`src/rtl/uart_rx_ctrl.sv`:
```
// uart_rx_ctrl: arms a UART receiver, captures bytes on ready rising
// edges into a small FIFO and drives RTS with hysteresis.
// Ports:
//   i_divided_clk, i_rst      : clock, async active-high reset
//   i_enable, o_rx_en         : software enable, receiver enable
//   i_rx_data, i_rx_ready     : receiver byte and ready level
//   o_data, o_valid, i_ack    : FIFO head, non-empty, pop strobe
//   o_count                   : FIFO occupancy
//   o_rts_n                   : flow control (0 = sender may send)
//   o_overflow, i_clear_ovf   : sticky drop flag and its clear
//   o_idle                    : no push for IDLE_CYCLES in RUN
module uart_rx_ctrl #(
    parameter int DATA        = 8,
    parameter int DEPTH       = 8,
    parameter int HIGH_WATER  = 6,
    parameter int LOW_WATER   = 2,
    parameter int ARM_CYCLES  = 32,
    parameter int IDLE_CYCLES = 160
) (
    input  logic                   i_divided_clk,
    input  logic                   i_rst,
    input  logic                   i_enable,
    output logic                   o_rx_en,
    input  logic [DATA-1:0]        i_rx_data,
    input  logic                   i_rx_ready,
    output logic [DATA-1:0]        o_data,
    output logic                   o_valid,
    input  logic                   i_ack,
    output logic [$clog2(DEPTH):0] o_count,
    output logic                   o_rts_n,
    output logic                   o_overflow,
    input  logic                   i_clear_ovf,
    output logic                   o_idle
);

    localparam int AW = $clog2(DEPTH);
    localparam int CW = AW + 1;
    localparam int MW = $clog2(ARM_CYCLES + 1);
    localparam int IW = $clog2(IDLE_CYCLES + 1);

    typedef enum logic [1:0] {
        OFF,
        ARM,
        RUN
    } state_t;

    state_t          state;
    state_t          state_nx;
    logic [MW-1:0]   arm_cnt;
    logic [IW-1:0]   idle_cnt;
    logic [DATA-1:0] mem [DEPTH];
    logic [AW-1:0]   wr_ptr;
    logic [AW-1:0]   rd_ptr;
    logic [CW-1:0]   count;
    logic [CW-1:0]   count_nx;
    logic            prev_ready;
    logic            rts_n;
    logic            rts_nx;
    logic            overflow;
    logic            arm_done;
    logic            rise;
    logic            full;
    logic            pop;
    logic            wr_en;
    logic            drop;

    assign arm_done = (arm_cnt == MW'(ARM_CYCLES - 1));
    assign rise     = (state == RUN) && i_rx_ready && !prev_ready;
    assign full     = (count == CW'(DEPTH));
    assign pop      = i_ack && (count != '0);
    // A full FIFO still accepts a byte when a pop frees a slot
    // in the same cycle.
    assign wr_en    = rise && (!full || pop);
    assign drop     = rise && full && !pop;

    always_ff @(posedge i_divided_clk or posedge i_rst) begin
        if (i_rst) begin
            state <= OFF;
        end else begin
            state <= state_nx;
        end
    end

    always_comb begin
        state_nx = state;
        unique case (state)
            OFF: begin
                if (i_enable) state_nx = ARM;
            end
            ARM: begin
                if (!i_enable)     state_nx = OFF;
                else if (arm_done) state_nx = RUN;
            end
            RUN: begin
                if (!i_enable) state_nx = OFF;
            end
            default: state_nx = OFF;
        endcase
    end

    always_ff @(posedge i_divided_clk or posedge i_rst) begin
        if (i_rst) begin
            arm_cnt <= '0;
        end else if (state == ARM && state_nx == ARM) begin
            arm_cnt <= arm_cnt + 1'b1;
        end else begin
            arm_cnt <= '0;
        end
    end

    // Tracking ready every cycle also loads it on RUN entry, so a
    // level left high from an earlier frame is never seen as an edge.
    always_ff @(posedge i_divided_clk or posedge i_rst) begin
        if (i_rst) begin
            prev_ready <= 1'b0;
        end else begin
            prev_ready <= i_rx_ready;
        end
    end

    always_comb begin
        count_nx = count;
        if (wr_en && !pop)      count_nx = count + 1'b1;
        else if (!wr_en && pop) count_nx = count - 1'b1;
    end

    always_ff @(posedge i_divided_clk) begin
        if (wr_en) mem[wr_ptr] <= i_rx_data;
    end

    always_ff @(posedge i_divided_clk or posedge i_rst) begin
        if (i_rst) begin
            wr_ptr <= '0;
            rd_ptr <= '0;
            count  <= '0;
        end else begin
            if (wr_en) wr_ptr <= wr_ptr + 1'b1;
            if (pop)   rd_ptr <= rd_ptr + 1'b1;
            count <= count_nx;
        end
    end

    always_ff @(posedge i_divided_clk or posedge i_rst) begin
        if (i_rst) begin
            overflow <= 1'b0;
        end else if (drop) begin
            overflow <= 1'b1;
        end else if (i_clear_ovf) begin
            overflow <= 1'b0;
        end
    end

    // Between the water marks RTS holds, giving hysteresis.
    always_comb begin
        rts_nx = rts_n;
        if (state_nx != RUN)                   rts_nx = 1'b1;
        else if (count_nx >= CW'(HIGH_WATER)) rts_nx = 1'b1;
        else if (count_nx <= CW'(LOW_WATER))  rts_nx = 1'b0;
    end

    always_ff @(posedge i_divided_clk or posedge i_rst) begin
        if (i_rst) begin
            rts_n <= 1'b1;
        end else begin
            rts_n <= rts_nx;
        end
    end

    always_ff @(posedge i_divided_clk or posedge i_rst) begin
        if (i_rst) begin
            idle_cnt <= '0;
        end else if (state_nx != RUN || state != RUN || rise) begin
            idle_cnt <= '0;
        end else if (idle_cnt != IW'(IDLE_CYCLES)) begin
            idle_cnt <= idle_cnt + 1'b1;
        end
    end

    assign o_rx_en    = (state != OFF);
    assign o_data     = mem[rd_ptr];
    assign o_valid    = (count != '0);
    assign o_count    = count;
    assign o_rts_n    = rts_n;
    assign o_overflow = overflow;
    assign o_idle     = (state == RUN) && (idle_cnt == IW'(IDLE_CYCLES));

endmodule

```
`config.mk`:
```
export PLATFORM = ihp-sg13g2
export DESIGN_NAME = uart_rx_ctrl
export DESIGN_NICKNAME = d
export VERILOG_FILES = /design/src/rtl/uart_rx_ctrl.sv
export SDC_FILE = /design/constraint.sdc
export NUM_CORES = 1
export LEC_CHECK = 0
export BUFFER_PORTS_ARGS = -buffer_cell sg13g2_buf_2
export CAP_MARGIN = 20
export CORE_ASPECT_RATIO = 1.25
export CORE_MARGIN = 20
export CORE_UTILIZATION = 40
export CTS_CLUSTER_DIAMETER = 80
export DETAILED_ROUTE_END_ITERATION = 8
export SYNTH_ARGS = -nofsm -noshare
export SYNTH_HDL_FRONTEND = slang
export SYNTH_SLANG_ARGS = --single-unit
```
`constraint.sdc`:
```
create_clock -name i_divided_clk -period 2.75 [get_ports i_divided_clk]
set_clock_uncertainty 0.1 [all_clocks]
set_input_delay 0.1375 -clock i_divided_clk [delete_from_list [all_inputs] [get_ports i_divided_clk]]
set_output_delay 0.1375 -clock i_divided_clk [all_outputs]
set_load 0.02 [all_outputs]
```
Yosys cells after proc, flatten, opt, wreduce, memory -nomap -nowiden
Memories as Yosys holds them, arrays and structs flattened.
Index checks and enable logic that the tools add are counted.
{"block": "classes", "n_addsub": 6, "n_bitwise": 0, "mul": 0, "reduce_logical": 23, "n_eq_ne": 9, "n_lt_le_gt_ge": 2, "shifts": 0, "div": 0, "n_mux": 17}
{"operator": "$mux W8", "n": 2}
{"operator": "$logic_and A1 B1 Y1", "n": 10}
{"operator": "$add A8 B1 Y8 const B", "n": 1}
{"operator": "$eq A8 B8 Y1 const B", "n": 1}
{"operator": "$mux W2", "n": 4}
{"operator": "$mux W4", "n": 2}
{"operator": "$ne A8 B8 Y1 const B", "n": 1}
{"operator": "$mux W1", "n": 7}
{"operator": "$add A3 B1 Y3 const B", "n": 2}
{"operator": "$add A6 B1 Y6 const B", "n": 1}
{"operator": "$eq A6 B5 Y1 const B", "n": 1}
{"operator": "$mux W6", "n": 1}
{"operator": "$pmux W2 S3", "n": 1}
{"operator": "$reduce_bool A2 Y1", "n": 3}
{"operator": "$add A4 B1 Y4 const B", "n": 1}
{"operator": "$eq A2 B1 Y1 const B", "n": 2}
{"operator": "$eq A4 B4 Y1 const B", "n": 1}
{"operator": "$ge A4 B3 Y1 const B", "n": 1}
{"operator": "$le A4 B2 Y1 const B", "n": 1}
{"operator": "$logic_not A1 Y1", "n": 4}
{"operator": "$ne A2 B2 Y1 const B", "n": 2}
{"operator": "$reduce_bool A4 Y1", "n": 1}
{"operator": "$sub A4 B1 Y4 const B", "n": 1}
{"operator": "$logic_or A1 B1 Y1", "n": 3}
{"operator": "3 further kinds", "n": 3}
{"block": "word_totals", "input_bits": 14, "latchBits": 0, "out_inout_bits": 17, "wordCells": 67, "register_bits": 29, "rom_bits": 0, "ramBits": 64, "memories": 1}
{"memory": "mem", "words": 8, "width": 8, "rd": 1, "rd_ports_with_merged_regs": 0, "write_ports": 1, "line_no": "51", "text": "logic [DATA-1:0] mem [DEPTH];"}

Longest topological paths before layout
Gate-level depths: netlist of run 1.
{"block": "logic_depth", "ltp_word": 12, "ltp_mapped": 8, "ltp_nobuf": 5}

Worst setup path before layout of run 1
OpenSTA, ideal clock, no wires.
{"block": "synth_path", "path_type": "register -> register", "from": "register count[1], in the netlist o_count[1]", "to": "memory mem[0][0]", "period_less_slack_ns": 1.290, "t_arrival_ns": 1.068, "setup_slack_ns": 1.460, "t_required_ns": 2.528, "setup_ns": 0.122, "path_buffers": 2, "stages_incl_launch_ff": 8, "path_cell_list": "dfrbpq_1 > buf_4 > nor3_2 > nand2_1 > nand3b_1 > nor3_2 > buf_8 > mux2_1"}
{"block": "synth_between", "elab_chain_cells": 6, "word_cells_on_any_way": 8, "classes_between": "eq/ne: 1; mux: 2; reduce/logical: 5"}
{"item": "start: declaration", "line_no": "54", "text": "logic [CW-1:0] count;"}
{"item": "start signal: assignment", "line_no": "139", "text": "count <= count_nx;"}
{"item": "$eq A4 B4 Y1 or $reduce_bool A4 Y1 (tied branches)", "line_no": "69, 70"}
{"item": "$logic_not A1 Y1 or $logic_and A1 B1 Y1 (tied branches)", "line_no": "73, 70"}
{"item": "$logic_or A1 B1 Y1 *", "line_no": "73", "text": "assign wr_en = rise && (!full || pop);"}
{"item": "$logic_and A1 B1 Y1 *", "line_no": "73"}
{"item": "$mux W1 *", "line_no": "128", "text": "if (wr_en) mem[wr_ptr] <= i_rx_data;"}
{"item": "$mux W1 (implied by the code) *", "line_no": "128"}
{"item": "end: declaration", "line_no": "51"}
Every way passes the cells marked *; elsewhere a longest branch is shown, timed or not.

Worst setup path in the final report of run 1
{"block": "layout_path", "from": "register state[0]", "to": "memory mem[3][5]"}
{"block": "layout_between", "elab_chain_cells": 6}
{"item": "start: declaration", "line_no": "47", "text": "state_t state;"}
{"item": "start signal: assignment", "line_no": "80", "text": "state <= state_nx;"}
{"item": "$eq A2 B2 Y1", "line_no": "68", "text": "assign rise = (state == RUN) && i_rx_ready && !prev_ready;"}
{"item": "$logic_and A1 B1 Y1 (2 in series)", "line_no": "68"}
{"item": "$logic_and A1 B1 Y1", "line_no": "73"}
{"item": "$mux W1", "line_no": "128"}
{"item": "$mux W1 (implied by the code)", "line_no": "128"}
No other way between the ends.

==> flow_metrics.env, run 1 <==
export IMPL_worstPathCellList="nand2b_2 -> nor2_2 -> and3_1 -> nand3_1 -> mux2_1"
export IMPL_grt_use_total=0.05298
export IMPL_ir_drop_mv=4.717
export IMPL_synthMuxAreaShare=0.2396
export IMPL_grt_ovfl_total=0
export IMPL_holdBufCountCts=11
export IMPL_slowest_delay_ns=0.58
export IMPL_reg2regPathDepth=5
export IMPL_die_area_um2=33460
export IMPL_synth_area_per_cell_um2=23.69
export IMPL_port_buffers=30
export IMPL_r2r_start="state[0]"
export IMPL_ys_seq_area_frac=0.5591
export IMPL_holdPathStages=4
export IMPL_leakage_uw=0.6934
export IMPL_worst_pin_slew_ns=0.6761
export IMPL_ff2ff_setup_slack_ns=0.95
export IMPL_final_cell_mix="dfrbpq_1, mux2_1, tiehi"
export IMPL_critical_path_class="reg -> reg"
export IMPL_wire_per_inst_um=27.33
export IMPL_drt_iter0_drc=84
export IMPL_maxSlewHeadroom=0.7304
export IMPL_htreeDepth=4
export IMPL_period_needed_ns=1.803
export IMPL_ioPinCount=31
export IMPL_antenna_found_initial=0
export IMPL_row_count=41
export IMPL_multi_input_area_um2=3206
export IMPL_ant_nets=0
export IMPL_cts_repair_resize_count=0
export IMPL_synth_xor_area_share=0.03028
export IMPL_outcome="complete, but fails checks"
export IMPL_fmax_mhz=554.7
export IMPL_nWellTaps=0
export IMPL_nets=467
export IMPL_start_util=0.4133
export IMPL_dp_hpwl_um=8901
export IMPL_clockBufferDepth=2
export IMPL_drtPass1Iterations=4
export IMPL_register_area_um2=4556
export IMPL_crit_arrival_ns=1.87
export IMPL_vias_per_cell=6.059
export IMPL_cts_tree="done"
export IMPL_cts_made_buffers=17
export IMPL_hold_start="i_ack"
export IMPL_fillers=1088
export IMPL_syn_area_um2=8148
export IMPL_crit_path_end_kind="flop"
export IMPL_slew_viol_final=0
export IMPL_clk_pin_slew_worst_paths_ns=0.03
export IMPL_drive_above_1_share=0.1233
export IMPL_cts_sinks=93
export IMPL_crit_path_start_kind="flop"
export IMPL_fin_crit_sh=0.6556
export IMPL_ys_warn_count=1
export IMPL_synth_flop_cell="dfrbpq_1"
export IMPL_cp_slowest_cell="nand3_1"
export IMPL_core_area_um2=19710
export IMPL_synthToLayoutAreaGrowth_pct=17.88
export IMPL_wl_um=12410
export IMPL_synth_cell_types=34
export IMPL_clk_latency_ns=0.29
export IMPL_maxCapViolations=0
export IMPL_grt_max_degree=17
export IMPL_violations="fanout limit"
export IMPL_vias=2751
export IMPL_gp_congestion=0.4950
export IMPL_final_common_cell="dfrbpq_1"
export IMPL_r2r_end="mem[3][5]"
export IMPL_root_buffer="buf_8"
export IMPL_hold_class="in -> reg"
export IMPL_die_x_um=167.7
export IMPL_netlist_instances=344
export IMPL_chipHeight_um=199.6
export IMPL_cts_setup_buffers=0
export IMPL_grt_setup_unrepaired="false"
export IMPL_finalNonFillerCells=454
export IMPL_path_max_fanout=8
export IMPL_grt_pass1_vias=2973
export IMPL_antenna_cells=0
export IMPL_dp_cells=423
export IMPL_whs_endpoint="o_overflow"
export IMPL_p_per_area_nw_per_um2=396.1
export IMPL_finalSetupViolations=0
export IMPL_synth_simple_area_share=0.09575
export IMPL_drc=0
export IMPL_synth_compound_area_frac=0.02782
export IMPL_required_ns=2.82
export IMPL_synth_seq_cells=93
export IMPL_grt_pass1_wl_um=19710
export IMPL_drv_fanout=1
export IMPL_synth_comb_area_leader="multiplexers"
export IMPL_finalHoldViolCount=0
export IMPL_final_setup_tns_ns=0
[worst max path at each step]
stage / start / slack [ns] / endpoint / depth (start not counted)
floorplan: o_count[1] / 1.46 / mem[0][0] / 7
detailed placement: state[0] / 0.93 / mem[3][5] / 5
global placement: state[0] / 1.00 / mem[3][1] / 5
CTS: state[0] / 0.93 / mem[3][5] / 5
global route: state[0] / 0.84 / mem[3][5] / 5
finish: state[0] / 0.95 / mem[3][5] / 5
[cell usage after synthesis, types with 2 or more instances]
master | instances | area [µm²]
nand2_1 | 13 | 94.35
buf_4 | 6 | 87.09
and2_1 | 4 | 36.29
buf_2 | 4 | 36.29
nor2_1 | 17 | 123.4
nor4_1 | 4 | 43.55
dfrbpq_1 | 93 | 4556
a221oi_1 | 2 | 29.03
a22oi_1 | 2 | 21.70
inv_1 | 11 | 59.88
and3_1 | 4 | 50.80
xor2_1 | 5 | 72.58
a21oi_1 | 7 | 63.50
nand4_1 | 5 | 54.43
nand2b_2 | 2 | 29.03
or3_1 | 2 | 25.40
nand3_1 | 10 | 90.72
or2_1 | 2 | 18.14
buf_1 | 14 | 101.6
buf_8 | 4 | 94.35
nor3_1 | 2 | 18.14
o21ai_1 | 11 | 99.79
nor3_2 | 5 | 81.65
mux2_1 | 74 | 1343
nand2b_1 | 2 | 18.14
mux4_1 | 16 | 609.6
nor2b_1 | 5 | 45.36
xnor2_1 | 12 | 174.2
[kinds of logic (layout without fill, tap and decap cells)]
group,Yosys count,in the layout
and+or+nand+nor,81,81
AOI/OAI and AO/OA,23,23
DFF,93,93
muxes,90,90
other,1,64
xor gates and xnor gates,17,17
buffers and inverters,39,86
[power by group]
group,switching [µW],internal (µW)
clock network,400,873
logic,236,361
registers,39.7,1900
total,676,3130
[layer usage]
layer	up-vias	wire length [µm]	part of all wire	track usage
Metal3	26	5279	0.43	0.08115
Metal2	1259	7040	0.57	0.1379
Metal5	-	0	0	0
Metal4	0	86	0.0069	0
Metal1	1466	-	-	-
[through the flow]
| stage | util | power (µW) | worst slack [ns] | hold slack, ns | instance area, µm² |
|---|---|---|---|---|---|
| global route | 0.4873 | 3923 | 0.8369 | 0.01611 | 9605 |
| CTS | 0.4873 | 3842 | 0.9261 | 0.002421 | 9605 |
| finish | 0.4873 | 3805 | 0.9471 | 0.008599 | 9605 |
| global placement | 0.4393 | 2539 | 1.003 | 0.1472 | 8660 |
| floorplan | - | 2420 | 1.460 | 0.06973 | 8606 |
| detailed placement | 0.4393 | 2543 | 0.9268 | 0.1480 | 8660 |
[worst max-delay path, delay by kind of cell (launching register included)]
kind             cells  cell delay [ns]
muxes                1             0.26
and+or+nand+nor      4             1.10
DFF                  1             0.21
[final cells by class]
| class | instances | area share |
|---|---|---|
| flip-flops and latches | 93 | 0.4743 |
| multi-input cells | 211 | 0.3338 |
| clock buffers | 17 | 0.07801 |
| repair buffers | 55 | 0.05761 |
| tie cells | 64 | 0.04836 |
| inverters | 11 | 0.006233 |
| clock inverters | 3 | 0.001700 |
[sequential cells by signal, indices dropped and copies added, names as in the netlist]
name / flops
state: 2
mem: 64
wr_ptr: 3
rd_ptr: 3
arm_cnt: 6
idle_cnt: 8
prev_ready: 1
o_rts_n: 1
o_count: 4
o_overflow: 1
Power figures use the tool's default switching activity.
==> run 2, diff against run 1 <==
Settings changed: ABC_AREA from default to 1.
Clock period 2.75 ns to 1.64 ns, I/O delays scaled along.
==> flow_metrics.env, run 2 <==
export IMPL_fmax_mhz=643.0
export IMPL_use_metal4=0
export IMPL_die_area_um2=32670
export IMPL_timing_critical_path_buf_inv=3
export IMPL_drt_iter0_drc=143
export IMPL_root_buffer="buf_8"
export IMPL_cp_depth=6
export IMPL_p_per_area_nw_per_um2=686.0
export IMPL_cts_sinks=93
export IMPL_top_regs="mem: 64 flops, idle_cnt: 8 flops, arm_cnt: 6 flops"
export IMPL_grt_pass1_vias=3507
export IMPL_r2r_start="state[0]"
export IMPL_crit_family="buffers and inverters"
export IMPL_ioPinCount=31
export IMPL_largest_register="mem"
export IMPL_multi_input_area_um2=2879
export IMPL_path_max_fanout=7
export IMPL_grt_use_total=0.06127
export IMPL_worstPathCellList="nand2_1 -> inv_1 -> buf_1 -> a221oi_1 -> a21oi_1 -> buf_2"
export IMPL_cp_slowest_cell="dfrbpq_1"
export IMPL_slowest_delay_ns=0.27
export IMPL_ir_drop_mv=19.02
export IMPL_required_ns=1.46
export IMPL_largest_reg_flops=64
export IMPL_synth_seq_cells=93
export IMPL_row_count=40
export IMPL_hold_start="i_rx_data[1]"
export IMPL_metal2_usage=0.1642
export IMPL_synthToLayoutAreaGrowth_pct=20.02
export IMPL_clk_latency_ns=0.29
export IMPL_htreeDepth=4
export IMPL_dp_hpwl_um=10810
export IMPL_nets=610
export IMPL_fillers=1079
export IMPL_dp_cells=571
export IMPL_crit_path_start_kind="flop"
export IMPL_r2r_end="mem[0][5]"
export IMPL_ant_nets=0
export IMPL_outcome="complete, but fails checks"
export IMPL_crit_arrival_ns=1.37
export IMPL_ff2ff_setup_slack_ns=0.20
export IMPL_synth_top_cells_by_count="dfrbpq_1, nand2_1, o21ai_1"
export IMPL_synth_area_leaders="dfrbpq_1, o21ai_1, nand2_1, nand3_1, inv_1"
export IMPL_seqPwrFrac=0.502
export IMPL_wl_um=14310
export IMPL_grt_pass1_wl_um=22830
export IMPL_synth_area_per_cell_um2=16.85
export IMPL_finalHoldViolCount=0
export IMPL_power_switching_uw=1479
export IMPL_vias=3447
export IMPL_slew_viol_final=0
export IMPL_comb_power_share=0.171
export IMPL_grt_setup_unrepaired="true"
export IMPL_critPathLaunch="rd_ptr[0]"
export IMPL_antenna_found_initial=0
export IMPL_finalNonFillerCells=597
export IMPL_hold_class="in -> reg"
export IMPL_placed_area_um2=8618
export IMPL_syn_area_um2=7904
export IMPL_chipHeight_um=197.2
export IMPL_crit_path_end_kind="output pin"
export IMPL_busiest_layer="Metal2"
export IMPL_netlist_instances=469
export IMPL_nWellTaps=0
export IMPL_gp_congestion=0.5140
export IMPL_clockBufferDepth=2
export IMPL_finalSetupViolations=0
export IMPL_yosysMostFrequentCell="dfrbpq_1"
export IMPL_leakage_uw=0.6417
export IMPL_final_cell_mix="dfrbpq_1, nand2_1, o21ai_1"
export IMPL_violations="fanout limit"
export IMPL_antenna_cells=0
export IMPL_yosysTopAreaCell="dfrbpq_1"
export IMPL_crit_path_end="o_data[0]"
export IMPL_swShare=0.2273
export IMPL_port_buffers=30
export IMPL_synth_flop_cell="dfrbpq_1"
export IMPL_core_area_um2=18940
export IMPL_vias_per_cell=5.774
export IMPL_drv_fanout=1
export IMPL_drc=0
export IMPL_wire_per_inst_um=23.98
export IMPL_register_area_um2=4556
export IMPL_synth_cell_types=28
export IMPL_p_int_uw=5028
export IMPL_clk_pin_slew_worst_paths_ns=0.03
export IMPL_design_area_um2=9486
export IMPL_drtPass1Iterations=4
export IMPL_drive_above_1_share=0.1189
export IMPL_ys_seq_area_frac=0.5765
export IMPL_grt_use_metal3=0.09012
export IMPL_grt_ovfl_total=0
export IMPL_cts_made_buffers=17
export IMPL_clkPwrFrac=0.328
export IMPL_critical_path_class="reg -> out"
export IMPL_maxSlewHeadroom=0.8746
export IMPL_cts_tree="done"
export IMPL_die_x_um=165.7
export IMPL_maxCapViolations=0
export IMPL_final_common_cell="dfrbpq_1"
export IMPL_reg2regPathDepth=8
export IMPL_worst_pin_slew_ns=0.3145
export IMPL_ys_warn_count=1
export IMPL_grt_max_degree=17
export IMPL_start_util=0.4172
export IMPL_synth_top_area_share=0.5765
export IMPL_period_needed_ns=1.555
export IMPL_fin_crit_sh=0.9482
run 2: changes by cell type in the layout (fill, tap and decap cells not counted), sizes merged, moves of 6 or more:
cell    delta
o21ai     +62
mux4      -16
nor3       +8
a21oi      +6
nand2b    +12
xnor2      -7
mux2      -69
inv       +29
nand2     +84
buf       +17
nand3     +15
nor2       +6
a221oi    +12
run 2: worst min path at each step:
| stage | slack, ns | to | cells after the start |
|---|---|---|---|
| after floorplan | 0.01 | prev_ready | 0 |
| after global placement | 0.09 | prev_ready | 1 |
| after detailed placement | 0.1 | prev_ready | 1 |
| after CTS | 0.01 | mem[0][1] | 3 |
| after global routing | 0.01 | mem[0][1] | 3 |
| final | 0.02 | mem[0][1] | 3 |
run 2: power by group through the flow:
stage | sequential (µW) | combinational (µW) | clock [µW]
after floorplan | 3270 | 690 | 0
after global placement | 3280 | 1080 | 0
after detailed placement | 3290 | 1100 | 0
after CTS | 3260 | 1110 | 2170
after global routing | 3270 | 1210 | 2260
final | 3260 | 1110 | 2130
run 2: area by class of cell:
type	count	area share
repair buffers	67	0.06312
tie cells	64	0.04897
multi-input cells	313	0.3036
flip-flops and latches	93	0.4803
inverters	40	0.02334
clock inverters	3	0.001722
clock buffers	17	0.07900
run 2: what timing repair did:
item                                   4_1_cts  5_1_grt
setup endpoints to repair                    0        3
setup buffers                                0        0
resized for setup                            0        2
hold buffers                                 6        0
endpoints found under the hold margin       12        0
run 2: worst register-to-register path: stages (launching register included):
cell      delay [ns]
dfrbpq_1        0.19
inv_2           0.04
nand2_2         0.06
nor2_2          0.12
nand2_2         0.13
nor2_1          0.13
nand3_1         0.24
buf_1           0.19
o21ai_1         0.11
run 2: cells by family after synthesis:
kind of cell | Yosys count | synth area share
AND/OR/NAND/NOR | 194 | 0.2050
AO/OA/AOI/OAI | 109 | 0.1386
flip-flops | 93 | 0.5765
buffers and inverters | 62 | 0.05831
XOR/XNOR | 5 | 0.009183
multiplexers | 5 | 0.01148
other | 1 | 0.0009183
run 2: per-stage QoR:
step	setup TNS [ns]	hold WS, ns	setup WS (ns)	utilization	power (µW)
after global placement	0	0.08997	0.2847	0.4550	4368
after CTS	0	0.01075	0.03818	0.5006	6544
final	0	0.01594	0.08489	0.5008	6508
after global routing	-0.001700	0.01333	-0.001700	0.5008	6745
after floorplan	0	0.01423	0.3240	-	3962
after detailed placement	0	0.09629	0.2164	0.4550	4385
run 2: routing by layer:
| layer | vias to the layer above | routed length, µm |
|---|---|---|
| Metal5 | - | 0 |
| Metal4 | 0 | 399 |
| Metal3 | 71 | 5955 |
| Metal2 | 1535 | 7959 |
| Metal1 | 1841 | - |
==> run 3, diff against run 2 <==
Settings changed: BUFFER_PORTS_ARGS -buffer_cell sg13g2_buf_2 to -buffer_cell sg13g2_buf_1, CAP_MARGIN 20 to 40, CTS_BUF_LIST from default to sg13g2_buf_16.
==> flow_metrics.env, run 3 (synthesis gave the netlist of run 2 again) <==
export IMPL_grt_setup_unrepaired="false"
export IMPL_die_area_um2=32670
export IMPL_final_common_cell="dfrbpq_1"
export IMPL_ir_drop_mv=12.97
export IMPL_drtPass1Iterations=4
export IMPL_dp_hpwl_um=10370
export IMPL_wl_um=13710
export IMPL_metal2_length_um=7334
export IMPL_grt_pass1_wl_um=21880
export IMPL_cts_sinks=93
export IMPL_path_max_fanout=8
export IMPL_finish_utilization=0.4966
export IMPL_leakage_uw=0.6389
export IMPL_gp_congestion=0.5091
export IMPL_wire_per_inst_um=23.09
export IMPL_finalHoldViolCount=0
export IMPL_critical_path_class="in -> reg"
export IMPL_period_needed_ns=1.506
export IMPL_cts_made_buffers=17
export IMPL_start_util=0.4172
export IMPL_drt_iter0_drc=131
export IMPL_synthToLayoutAreaGrowth_pct=19.01
export IMPL_final_cell_mix="dfrbpq_1, nand2_1, o21ai_1"
export IMPL_largest_reg_flops=64
export IMPL_fin_crit_sh=0.9182
export IMPL_hold_class="in -> reg"
export IMPL_final_setup_tns_ns=0
export IMPL_vias_per_cell=5.756
export IMPL_die_x_um=165.7
export IMPL_largest_register="mem"
export IMPL_slowest_delay_ns=0.34
export IMPL_clk_latency_ns=0.21
export IMPL_p_per_area_nw_per_um2=689.9
export IMPL_chipHeight_um=197.2
export IMPL_root_buffer="buf_16"
export IMPL_grt_max_degree=17
export IMPL_slew_viol_final=0
export IMPL_cts_tree="done"
export IMPL_ioPinCount=31
export IMPL_cp_slowest_cell="dlygate4sd3_1"
export IMPL_port_buffers=30
export IMPL_power_uw=6489
export IMPL_route_metal4_wl_um=384
export IMPL_drc=0
export IMPL_ant_nets=0
export IMPL_antenna_found_initial=0
export IMPL_row_count=40
export IMPL_grt_use_total=0.05933
export IMPL_worst_pin_slew_ns=0.3095
export IMPL_vias=3419
export IMPL_outcome="complete, but fails checks"
export IMPL_htreeDepth=4
export IMPL_grt_ovfl_total=0
export IMPL_nWellTaps=0
export IMPL_crit_arrival_ns=1.49
export IMPL_top_regs="mem: 64 flops, idle_cnt: 8 flops, arm_cnt: 6 flops"
export IMPL_finalSetupViolations=0
export IMPL_required_ns=1.62
export IMPL_violations="fanout limit"
export IMPL_grt_pass1_vias=3502
export IMPL_fmax_mhz=664.1
export IMPL_wl_metal3_um=5994
export IMPL_drv_fanout=1
export IMPL_maxSlewHeadroom=0.8766
export IMPL_clk_pin_slew_worst_paths_ns=0.03
export IMPL_drive_above_1_share=0.07239
export IMPL_crit_path_end_kind="flop"
export IMPL_crit_path_start_kind="input port"
export IMPL_fin_hold_ws_ns=0.01063
export IMPL_core_area_um2=18940
export IMPL_maxCapViolations=0
export IMPL_nets=607
export IMPL_top_layer="Metal4"
export IMPL_clockBufferDepth=2
export IMPL_worstPathCellList="dlygate4sd3_1 -> buf_1 -> nand2b_1 -> nor2_2 -> nand2_2 -> nor2_2 -> nand3_1 -> buf_1 -> o21ai_1"
export IMPL_antenna_cells=0
run 3: changes by cell type in the layout (fill, tap and decap cells not counted):
| cell | change |
|---|---|
| inv_1 | +1 |
| inv_2 | -1 |
| nand2_2 | +1 |
| dfrbpq_2 | +1 |
| buf_4 | +1 |
| dfrbpq_1 | -1 |
| buf_2 | -30 |
| buf_16 | +1 |
| buf_8 | -1 |
| nand2_1 | -1 |
| buf_1 | +30 |
| dlygate4sd3_1 | -4 |
run 3: critical path: cells and delay by family:
kind | cells | cell delay (ns)
AOI/OAI and AO/OA | 1 | 0.12
buffers and inverters | 3 | 0.62
and+or+nand+nor | 5 | 0.65
run 3: area by class of cell:
cell class / instances / area, µm²
inverter: 40 / 219.5
fill: 1104 / 9536
timing repair buffer: 64 / 493.5
clock buffer: 17 / 771.1
tie: 64 / 464.5
sequential: 93 / 4558
clock inverter: 3 / 16.33
multi-input combinational: 313 / 2883
run 3: worst paths after layout:
check                           slack [ns]  cells after the start  startpoint     endpoint
worst max-delay path                  0.13                      9  i_rx_ready    mem[5][1]
worst min-delay path                  0.01                      3    i_enable     state[0]
worst max register to register        0.25                      8    state[0]    mem[5][1]
worst min register to register        0.17                      1  arm_cnt[0]   arm_cnt[0]
max in group asynchronous             0.92                      4       i_rst    rd_ptr[1]
min in group asynchronous             0.05                      2       i_rst  idle_cnt[7]
run 3: power by group:
group / internal, µW / switching [µW]
sequential: 3200 / 77.8
combinational: 333 / 709
clock: 1500 / 675
run 3: per-stage QoR:
stage | std cells | setup slack, ns | instance area [µm²]
after floorplan | 532 | 0.3240 | 8361
after global placement | 571 | 0.2641 | 8566
after detailed placement | 571 | 0.2304 | 8566
after CTS | 593 | 0.02342 | 9386
after global routing | 594 | 0.03264 | 9406
final | 594 | 0.1341 | 9406
run 3: repair_timing:
action / in CTS / in global routing
setup buffers: 0 / 1
resized for setup: 0 / 2
hold buffers: 2 / 0
setup endpoints to repair: 0 / 8
hold endpoints to repair: 2 / 0
run 3: metal layers:
metal   up-vias  GRT usage
Metal4        0  0.0004154
Metal2     1533     0.1540
Metal1     1829          -
Metal3       57    0.09075
Metal5        -          0
